==> config.mk <==
export PLATFORM = ihp-sg13g2
export DESIGN_NAME = edge_detect_filt
export DESIGN_NICKNAME = d
export VERILOG_FILES = /design/src/rtl/edge_detect_filt.sv
export SDC_FILE = /design/constraint.sdc
export NUM_CORES = 1
export LEC_CHECK = 0
export CORE_ASPECT_RATIO = 1.75
export CORE_UTILIZATION = 45
export CTS_BUF_LIST = sg13g2_buf_8
export CTS_CLUSTER_DIAMETER = 60
export DETAILED_ROUTE_END_ITERATION = 16
export DONT_BUFFER_PORTS = 1
export HOLD_SLACK_MARGIN = 0.1
export PLACE_DENSITY = 0.62
export SYNTH_ARGS = -nofsm -noshare
export SYNTH_HDL_FRONTEND = slang
export SYNTH_SLANG_ARGS = --single-unit
export TNS_END_PERCENT = 5
==> constraint.sdc <==
create_clock -name clk -period 0.8 [get_ports clk]
set_input_delay 0.08 -clock clk [delete_from_list [all_inputs] [get_ports clk]]
set_output_delay 0.08 -clock clk [all_outputs]
set_load 0.005 [all_outputs]
==> src/rtl/edge_detect_filt.sv <==
// edge_detect_filt: per-channel synchroniser, stability filter, edge pulses and sticky W1C event flags with irq.
module edge_detect_filt #(
    parameter int               WIDTH       = 5,
    parameter int               SYNC_STAGES = 2,
    parameter int               FILT_CNT    = 4,
    parameter logic [WIDTH-1:0] INIT_VAL    = '0
) (
    input  logic                 clk,
    input  logic                 rst_n,
    input  logic [WIDTH-1:0]     signal,
    input  logic [2*WIDTH-1:0]   mode,
    input  logic [WIDTH-1:0]     clr,
    output logic [WIDTH-1:0]     level,
    output logic [WIDTH-1:0]     pos,
    output logic [WIDTH-1:0]     neg,
    output logic [WIDTH-1:0]     flag,
    output logic                 irq
);
    localparam int CW = (FILT_CNT > 1) ? $clog2(FILT_CNT + 1) : 1;
    localparam logic [CW-1:0] CNT_LAST = CW'(FILT_CNT - 1);

    logic [WIDTH-1:0] sync_q [SYNC_STAGES];
    logic [WIDTH-1:0] sync_out;
    logic [WIDTH-1:0] level_d;
    logic [WIDTH-1:0] set;
    logic [CW-1:0]    cnt [WIDTH];

    assign sync_out = sync_q[SYNC_STAGES-1];

    always_ff @(posedge clk or negedge rst_n) begin
        if (!rst_n) begin
            for (int k = 0; k < SYNC_STAGES; k++) sync_q[k] <= INIT_VAL;
        end else begin
            sync_q[0] <= signal;
            for (int k = 1; k < SYNC_STAGES; k++) sync_q[k] <= sync_q[k-1];
        end
    end

    // any return to the current level restarts the qualification count
    always_ff @(posedge clk or negedge rst_n) begin
        if (!rst_n) begin
            level <= INIT_VAL;
            for (int c = 0; c < WIDTH; c++) cnt[c] <= '0;
        end else begin
            for (int c = 0; c < WIDTH; c++) begin
                if (sync_out[c] == level[c]) begin
                    cnt[c] <= '0;
                end else if (cnt[c] == CNT_LAST) begin
                    level[c] <= sync_out[c];
                    cnt[c]   <= '0;
                end else begin
                    cnt[c] <= cnt[c] + 1'b1;
                end
            end
        end
    end

    always_comb begin
        set = '0;
        for (int c = 0; c < WIDTH; c++)
            set[c] = (pos[c] & mode[2*c]) | (neg[c] & mode[2*c+1]);
    end

    always_ff @(posedge clk or negedge rst_n) begin
        if (!rst_n) begin
            level_d <= INIT_VAL;
            pos     <= '0;
            neg     <= '0;
            flag    <= '0;
        end else begin
            level_d <= level;
            pos     <= level & ~level_d;
            neg     <= ~level & level_d;
            flag    <= set | (flag & ~clr);
        end
    end

    assign irq = |flag;
endmodule
After elaboration in Yosys (flattened, before gate mapping)
Index checks and enable logic that the tools add are counted.

Bits in registers: 50. Bits in latches: 0. Bits in writable memories: 0. ROM bits: 0. Input bits: 22. Output and inout port bits: 21. Logic and storage cells: 74. Memories: 0.

Add/subtract/negate cells: 5. Multiply operators: 0. Divide/modulo/power cells: 0. $lt $le $gt $ge: 0. Equality and inequality tests: 10. Shifts and indexed selects: 0. Multiplexer cells: 10. Bitwise logic cells: 27. Reduce and logical (&&, ||, !) cells: 6.

Operators with widths (count): $mux 3 (10); $add 3x1->3 const B (5); $and 5x5->5 (3); $eq 3x2->1 const B (5); $not 5->5 (3); $and 1x1->1 (10); $reduce_and 2->1 (5); $eq 1x1->1 (5); $not 1->1 (5); $or 1x1->1 (5); $or 5x5->5 (1); $reduce_or 5->1 (1).

Logic depth before layout (Yosys ltp)
Gate-level depths: netlist (run 1).

Depth in word-level cells: 3. Mapped depth: 2. Mapped depth without buffers: 2.

Worst setup path after synthesis (run 1)
No wires, ideal clock.

Path type: reg-to-reg. From: register cnt[12] in the netlist's numbering. To: register level[0]. Library setup time: 0.119 ns. Data arrival time: 0.427 ns. Data required time: 0.681 ns. Path slack: 0.255 ns. Cell stages (with the launch flop): 3. Buffers on the path: 0. Clock period less this slack: 0.545 ns. Cell sequence: dfrbpq_1 nand3b_1 mux2_1.

Longest elaborated chain between the ends: 2.

Ends and longest elaborated chain: start: declaration (line 26) `logic [CW-1:0] cnt [WIDTH];`; start signal: indexed assignment (line 52) `cnt[c] <= cnt[c] + 1'b1;`; $eq 3x2->1 (line 48) `end else if (cnt[c] == CNT_LAST) begin`; $reduce_and 2->1 (no line); end signal: indexed assignment (line 49) `level[c] <= sync_out[c];`; end: declaration (line 13) `output logic [WIDTH-1:0] level,`.

No other way between the ends. A chain may end at the register's enable or synchronous reset.

Worst setup path after layout (run 1)
From: register flag[1]. To: output irq.

Longest elaborated chain between the ends: 1.

Ends and longest elaborated chain: start: declaration (line 16) `output logic [WIDTH-1:0] flag,`; start signal: assignment (line 74) `flag <= set | (flag & ~clr);`; $reduce_or 5->1 (line 78) `assign irq = |flag;`; end: declaration (line 17) `output logic irq`.

No other way between the ends.

==> results of run 1 <==
## registers in the layout (all words and copies together) (netlist names)
signal and count:
flag 5, sync_q 5, pos 5, neg 5, level_d 5, level 5, sync_out 5, cnt 15
## how the worst max path moves through the flow
stage | startpoint | endpoint | slack [ps] | cells after the start
3_3_place_gp | level[1] | cnt[11] | 220 | 2
5_1_grt | flag[1] | irq | 8 | 2
4_1_cts | flag[1] | irq | 70 | 2
6_report | flag[1] | irq | 70 | 2
3_5_place_dp | level[1] | cnt[11] | 160 | 2
2_1_floorplan | cnt[12] | level[0] | 250 | 2
## cell type report
type | instances | area (um2)
fill | 324 | 3120
sequential | 50 | 2450
multi-input combinational | 62 | 671
timing repair buffer | 23 | 348
clock buffer | 9 | 212
inverter | 10 | 54.4
clock inverter | 6 | 32.7
## cell usage in the layout (no fill, tap or decap), drive strengths merged, types with 5 or more instances in the layout
cell type    instances
nor2b               10
dfrbpq              50
a22oi                5
xnor2               10
inv                 16
nand3b               5
o21ai                5
buf                 12
mux2                 5
nor3                 6
dlygate4sd3         20
nor2                10
and2                 5
## metrics by stage
step | cell area [um2] | instances | setup WS, ps | power [mW]
after floorplan | 3180 | 122 | 255 | 5.43
after global placement | 3200 | 125 | 219 | 5.66
after detailed placement | 3200 | 125 | 155 | 5.73
after CTS | 3770 | 160 | 70.8 | 7.23
after global routing | 3770 | 160 | 7.83 | 7.55
final | 3770 | 160 | 68.2 | 7.20
## routing by layer
metal | up-vias | global-route usage, % | share of wire [%]
Metal1 | 523 | - | -
Metal3 | 4 | 7.61 | 45
Metal4 | 0 | 0 | 0.29
Metal2 | 442 | 12.8 | 55
Metal5 | - | 0 | 0
## cell families after synthesis
| group | share of synthesized area [%] |
|---|---|
| xor gates and xnor gates | 4.57 |
| AOI/OAI and AO/OA | 3.14 |
| DFF | 77.1 |
| buffers and inverters | 1.71 |
| and+or+nand+nor | 10.6 |
| muxes | 2.86 |
## report_power, final
group / total (mW) / switching [mW] / internal [mW]
Combinational: 0.812 / 0.339 / 0.473
Sequential: 4.96 / 0.431 / 4.52
Clock: 1.43 / 0.584 / 0.849
==> reports/qor.csv, run 1 <==
metric;value;unit
Chip Height;146;um
die area;14400;um2
crit path max-delay cell type;dfrbpq_1;
Crit path required time;720;ps
Pleak;227;nW
Rel. slew slack;94.2;%
Final HPWL DP;2.83;mm
Fin. Hold Viols;0;
Core Footprint;6890;um2
Routed Wire Length;4.54;mm
Max-Cap Viols;0;
RR Endpoint;cnt[11];
H-tree depth;3;
Fin Hold WS;6.83;ps
worst slew pin tran;145;ps
Top FF cell, synth;dfrbpq_1;
clk buf depth;2;
most frequent cells after synthesis;dfrbpq_1 (50), inv_1 (10), nor2_1 (10), nor2b_1 (10), xnor2_1 (10);
1st-iter DRT viols;43;
clk_skew;1.26;ps
Root Driver;buf_8;
CTS sink cnt;50;
Final Wtd Congestion;0.473;
number of synthesized register bits;50;
Post-CTS Setup Inserts;0;
Period minus WS final;732;ps
Worst Setup End Kind;output pin;
final net count;178;
synth unique cells;12;
worst-path maximum fanout;3;
reg-to-reg startpoint;level[1];
DR vias;969;
Synth area leaders;dfrbpq_1 (77%), xnor2_1 (4.6%), mux2_1 (2.9%), nor2b_1 (2.9%), nor2_1 (2.3%);
CP Cell Sequence;nor3_1 -> nand3_1;
synth warn;1;
well tap count;0;
family with the most delay on the worst path;simple AND/OR/NAND/NOR gates;
Die Wd;98.5;um
Final TNS setup;0;ps
status;finished clean;
Avg Synthesized Cell Area;26.0;um2
leading area contributor after synthesis;dfrbpq_1;
critical path arrival;650;ps
drt drc;0;
total CTS buffers;9;
post-cts sizing count;0;
area grow syn2layout;18.7;%
top-area cell type share of the netlist area;77.1;%
register area share after synthesis;77.1;%
Worst-path clk slew;30;ps
CP startpoint kind;register;
RSZ-0062 raised after global routing;false;
Initial Util;46.1;%
antenna violations before repair;0;
Core Rows;29;
cts hold-fix bufs;20;
DRT Metal2 WL;2.49;mm
PD cells;1910;nW/um2
WP buf/inv;0;
final period utilization;91.5;%
Worst R2R Setup Slack;140;ps
Reg2Reg Depth;2;
Port Buffer Count;0;
share of layout cells above drive strength 1;5.63;%
clock tree from TritonCTS;built;
fmax;1370;MHz
most numerous cell in the Yosys netlist;dfrbpq_1;
Total Routing Usage GR;4.98;%
Crit Path Class;reg -> out;
Slew Limit Fails;0;
later-pin clock latency in the skew report;170;ps
max-fanout violation count;0;
Syn Inst Count;122;
syn nets;144;
post-route ant nets;0;
number of I/O pins;43;
global-route wire length before repair;7.26;mm
Metal3 routed WL;2.03;mm
Hold Path Class;in -> async;
total gr overflow;0;
final setup fails;0;
wire per inst;28.4;um
Ant. Diodes;0;
Max VDD drop;7.47;mV
first drt pass iteration count;4;
Via density;6.06;
largest net degree at the start of global routing;51;
CP max stage delay;200;ps
vias in the first global route;1034;
fin util;54.7;%
mapped cell area;3180;um2
wire length on Metal4;13;um
Note: power is estimated with default switching activity, not from simulation.
==> run 2: changes to the inputs <==
--- a/config.mk
+++ b/config.mk
@@ -7,7 +7,6 @@
 export LEC_CHECK = 0
 export CORE_ASPECT_RATIO = 1.75
 export CORE_UTILIZATION = 45
-export CTS_BUF_LIST = sg13g2_buf_8
 export CTS_CLUSTER_DIAMETER = 60
 export DETAILED_ROUTE_END_ITERATION = 16
 export DONT_BUFFER_PORTS = 1
==> run 2 against run 1 <==
  * The run now ends with hold timing unresolved
  * Worst setup slack improved by 1.4 ps
  * Critical path type unchanged
  * Wire length decreased by 1.9%
  * Final cell count unchanged
==> reports/qor.csv, run 2 (synthesis gave the netlist of run 1 again) <==
metric;value;unit
Crit path required time;720;ps
critical path arrival;650;ps
CP Cell Sequence;nor3_2 -> nand3_1;
Clk network pwr share;14.1;%
number of I/O pins;43;
Comb pwr share;12.1;%
CTS sink cnt;50;
1st-iter DRT viols;41;
Core Footprint;6890;um2
DRT Metal2 WL;2.38;mm
Reg power frac;73.8;%
Power, Total;6.72;mW
worst-path maximum fanout;3;
failing checks;hold timing;
largest register by flop count;cnt;
Worst-path clk slew;40;ps
cts hold-fix bufs;20;
Ant. Diodes;0;
RSZ-0062 raised after global routing;true;
Final HPWL DP;2.83;mm
die area;14400;um2
Reg2Reg Depth;2;
Fin Hold WS;-49.2;ps
clk_skew;3.22;ps
well tap count;0;
Port Buffer Count;0;
footprint of the multi-input gates;679;um2
Seq. cell area;2450;um2
Hold Path Class;in -> async;
crit path max-delay cell type;dfrbpq_2;
clk buf depth;2;
Metal3 routed WL;2.05;mm
Crit Path Class;reg -> out;
first drt pass iteration count;4;
drt drc;0;
wire per inst;27.9;um
Fill cells;330;
CP max stage delay;210;ps
final net count;178;
non-filler cells, final;160;
largest net degree at the start of global routing;51;
Fin. Hold Viols;50;
global-route wire length before repair;7.29;mm
final setup fails;0;
PD cells;1820;nW/um2
Period minus WS final;730;ps
Rel. slew slack;94.0;%
Via density;6.01;
Final Wtd Congestion;0.473;
vias in the first global route;1047;
Max-Cap Viols;0;
switching pwr;1.28;mW
Pleak;228;nW
post-route ant nets;0;
later-pin clock latency in the skew report;230;ps
Max VDD drop;9.36;mV
Cells after DPL;125;
area grow syn2layout;16.5;%
DR vias;962;
CP startpoint kind;register;
Total Routing Usage GR;4.95;%
fmax;1370;MHz
commonest non-fill, non-tap cell in the layout;dfrbpq_1;
wire length on Metal4;21;um
total CTS buffers;9;
clock tree from TritonCTS;built;
Root Driver;buf_4;
Worst Setup End Kind;output pin;
Slew Limit Fails;0;
Initial Util;46.1;%
Sw Ratio;19.0;%
final period utilization;91.3;%
number of flip-flops in the largest register;15;
Pint;5.44;mW
share of layout cells above drive strength 1;8.13;%
Chip Height;146;um
H-tree depth;3;
total gr overflow;0;
Die Wd;98.5;um
Final TNS setup;0;ps
Core Rows;29;
most frequent cells in the layout;dfrbpq_1 (47), dlygate4sd3_1 (20), inv_1 (16);
antenna violations before repair;0;
max-fanout violation count;0;
status;finished with violations;
Routed Wire Length;4.46;mm
worst slew pin tran;150;ps
[run 2: through the flow]
| step | hold slack [ps] | util, % | setup WS (ps) | instance area, um2 |
|---|---|---|---|---|
| floorplan | 112 | - | 255 | 3180 |
| CTS | -43.2 | 53.5 | 1.36 | 3690 |
| detailed placement | 112 | 46.4 | 155 | 3200 |
| global placement | 112 | 46.4 | 219 | 3200 |
| global route | -72.5 | 53.7 | 4.73 | 3700 |
| finish | -49.2 | 53.7 | 69.6 | 3700 |
[run 2: power by group through the flow]
stage | Clock (mW) | Sequential, mW | Combinational, mW
finish | 0.946 | 4.96 | 0.811
global route | 1.09 | 5.04 | 0.937
CTS | 0.990 | 4.94 | 0.813
detailed placement | 0 | 4.98 | 0.743
global placement | 0 | 4.96 | 0.700
floorplan | 0 | 4.87 | 0.559
[run 2: worst paths after layout]
path                       slack [ps]       from          end
max                                70    flag[1]          irq
min                               -50      rst_n      cnt[12]
max reg2reg                       140   level[1]      cnt[11]
min reg2reg                       200  sync_q[7]  sync_out[2]
max in group asynchronous         810      rst_n       neg[4]
min in group clk                  200  sync_q[7]  sync_out[2]
[run 2: critical path: cells and delay by family, from the launching register on]
| family | cells | cell delay (ps) |
|---|---|---|
| flip-flops | 1 | 210 |
| AND/OR/NAND/NOR | 2 | 220 |
[run 2: what timing repair did]
action | in CTS | in global routing
endpoints found under the hold margin | 60 | 50
gates resized for setup | 0 | 4
setup endpoints to repair | 0 | 1
setup buffers | 0 | 0
[run 2: final cells by class]
type,instances,share of cell area (%)
clock buffers,9,3.53
clock inverters,6,0.883
inverters,10,1.47
multi-input cells,62,18.3
flip-flops and latches,50,66.4
repair buffers,23,9.42
[run 2: per-layer routing]
layer | global-route usage (%) | share of wire, %
Metal4 | 0 | 0.47
Metal2 | 12.5 | 53
Metal3 | 7.74 | 46
Metal5 | 0 | 0
==> run 3: changes to the inputs <==
--- a/config.mk
+++ b/config.mk
@@ -5,13 +5,16 @@
 export SDC_FILE = /design/constraint.sdc
 export NUM_CORES = 1
 export LEC_CHECK = 0
-export CORE_ASPECT_RATIO = 1.75
-export CORE_UTILIZATION = 45
+export CELL_PAD_IN_SITES_DETAIL_PLACEMENT = 2
+export CELL_PAD_IN_SITES_GLOBAL_PLACEMENT = 2
+export CORE_ASPECT_RATIO = 1.1
+export CORE_UTILIZATION = 42
 export CTS_CLUSTER_DIAMETER = 60
 export DETAILED_ROUTE_END_ITERATION = 16
 export DONT_BUFFER_PORTS = 1
 export HOLD_SLACK_MARGIN = 0.1
-export PLACE_DENSITY = 0.62
+export PLACE_DENSITY = 0.77
+export REMOVE_ABC_BUFFERS = 1
 export SYNTH_ARGS = -nofsm -noshare
 export SYNTH_HDL_FRONTEND = slang
 export SYNTH_SLANG_ARGS = --single-unit
==> run 3 against run 2 <==
  * The run still ends with hold timing unresolved
  * Via count increased by 0.31%
  * Sequential share of layout area rose by 0.39 points
  * Sequential power up 2%
  * Worst setup slack worse by 45 ps
  * Critical path type unchanged
  * Hold slack got worse by 3.1 ps
  * Largest power group unchanged
  * Largest cell class unchanged
  * Die area grew 3.4%
==> reports/qor.csv, run 3 (synthesis gave the netlist of run 1 again) <==
metric;value;unit
largest net degree at the start of global routing;51;
Worst Setup End Kind;output pin;
clock tree from TritonCTS;built;
commonest non-fill, non-tap cell in the layout;dfrbpq_1;
drt drc;0;
Slew Limit Fails;0;
Hold Path Class;in -> async;
critical path arrival;700;ps
total CTS buffers;9;
RSZ-0062 raised after global routing;true;
Fin. Hold Viols;50;
max-fanout violation count;0;
Final Wtd Congestion;0.481;
vias in the first global route;1118;
Initial Util;44.2;%
Crit path required time;720;ps
final net count;175;
Die Wd;118;um
Worst-path clk slew;50;ps
status;finished with violations;
Pleak;242;nW
Period minus WS final;775;ps
global-route wire length before repair;8.11;mm
most frequent cells in the layout;dfrbpq_1 (47), dlygate4sd3_1 (20), inv_1 (16);
PD cells;1850;nW/um2
area grow syn2layout;15.8;%
wire per inst;33.9;um
Final HPWL DP;3.31;mm
Core Rows;23;
number of flip-flops in the largest register;15;
post-route ant nets;0;
Fin Hold WS;-52.3;ps
total gr overflow;0;
final setup fails;0;
Fill cells;390;
failing checks;hold timing;
antenna violations before repair;0;
Port Buffer Count;0;
cts hold-fix bufs;20;
first drt pass iteration count;3;
Total Routing Usage GR;5.26;%
Crit Path Class;reg -> out;
1st-iter DRT viols;30;
Rel. slew slack;92.4;%
worst-path maximum fanout;3;
fin util;51.2;%
largest register by flop count;cnt;
share of layout cells above drive strength 1;8.28;%
Via density;6.15;
worst slew pin tran;190;ps
Post-CTS Setup Inserts;0;
Max VDD drop;8.70;mV
CTS sink cnt;50;
Reg2Reg Depth;2;
Core Footprint;7180;um2
number of I/O pins;43;
CP Cell Sequence;nor3_2 -> nand3_1;
Root Driver;buf_4;
well tap count;0;
final period utilization;96.9;%
crit path max-delay cell type;dfrbpq_2;
DR vias;965;
clk buf depth;2;
die area;14900;um2
fmax;1290;MHz
Ant. Diodes;0;
Max-Cap Viols;0;
Routed Wire Length;5.33;mm
CP startpoint kind;register;
CP max stage delay;210;ps
later-pin clock latency in the skew report;230;ps
Chip Height;126;um
H-tree depth;3;
clk_skew;5.55;ps
[run 3: cell count changes in the layout (fill, tap and decap cells not counted)]
cell / change
buf_1: -3
[run 3: area by class of cell]
type	count	area (um2)	area share [%]
clock buffers	9	131	3.55
clock inverters	6	32.7	0.888
inverters	10	54.4	1.48
multi-input cells	62	679	18.5
flip-flops and latches	50	2450	66.7
repair buffers	20	327	8.88
[run 3: report_power, final]
| part | internal, mW | switching (mW) |
|---|---|---|
| logic | 0.454 | 0.296 |
| registers | 4.52 | 0.531 |
| clock network | 0.437 | 0.549 |
[run 3: what timing repair did]
item                       4_1_cts  5_1_grt
setup endpoints to repair        1        1
resized for setup                0        4
pin swaps                        1        1
hold endpoints to repair        60       50
[run 3: path summary, 6_finish.rpt]
check / from / endpoint / slack (ps)
worst max register to register: level[4] / cnt[2] / 100
worst min-delay path: rst_n / cnt[7] / -50
max in group asynchronous: rst_n / sync_q[8] / 820
worst max-delay path: flag[1] / irq / 20
worst min register to register: sync_q[7] / sync_out[2] / 200
min in group clk: sync_q[7] / sync_out[2] / 200
[run 3: per-layer routing]
layer / part of all wire (%) / vias to the layer above / track usage (%) / routed length, um
Metal1: - / 512 / - / -
Metal2: 55 / 453 / 13.5 / 2910
Metal3: 45 / 0 / 8.20 / 2410
Metal4: 0 / 0 / 0 / 0
Metal5: 0 / - / 0 / 0
[run 3: worst max-delay path: cells and delay by family, from the launching register on]
kind,cells,cell delay (ps)
simple gates,2,260
flops,1,210
[run 3: stage by stage]
| stage | power [mW] | setup slack, ps | instance area, um2 | std cells | TNS [ps] |
|---|---|---|---|---|---|
| 2_1_floorplan | 5.43 | 255 | 3180 | 122 | 0 |
| 3_3_place_gp | 5.64 | 172 | 3180 | 122 | 0 |
| 3_5_place_dp | 5.74 | 117 | 3180 | 122 | 0 |
| 4_1_cts | 6.78 | 2.75 | 3670 | 157 | 0 |
| 5_1_grt | 7.14 | -39.6 | 3680 | 157 | -39.6 |
| 6_report | 6.79 | 24.6 | 3680 | 157 | 0 |
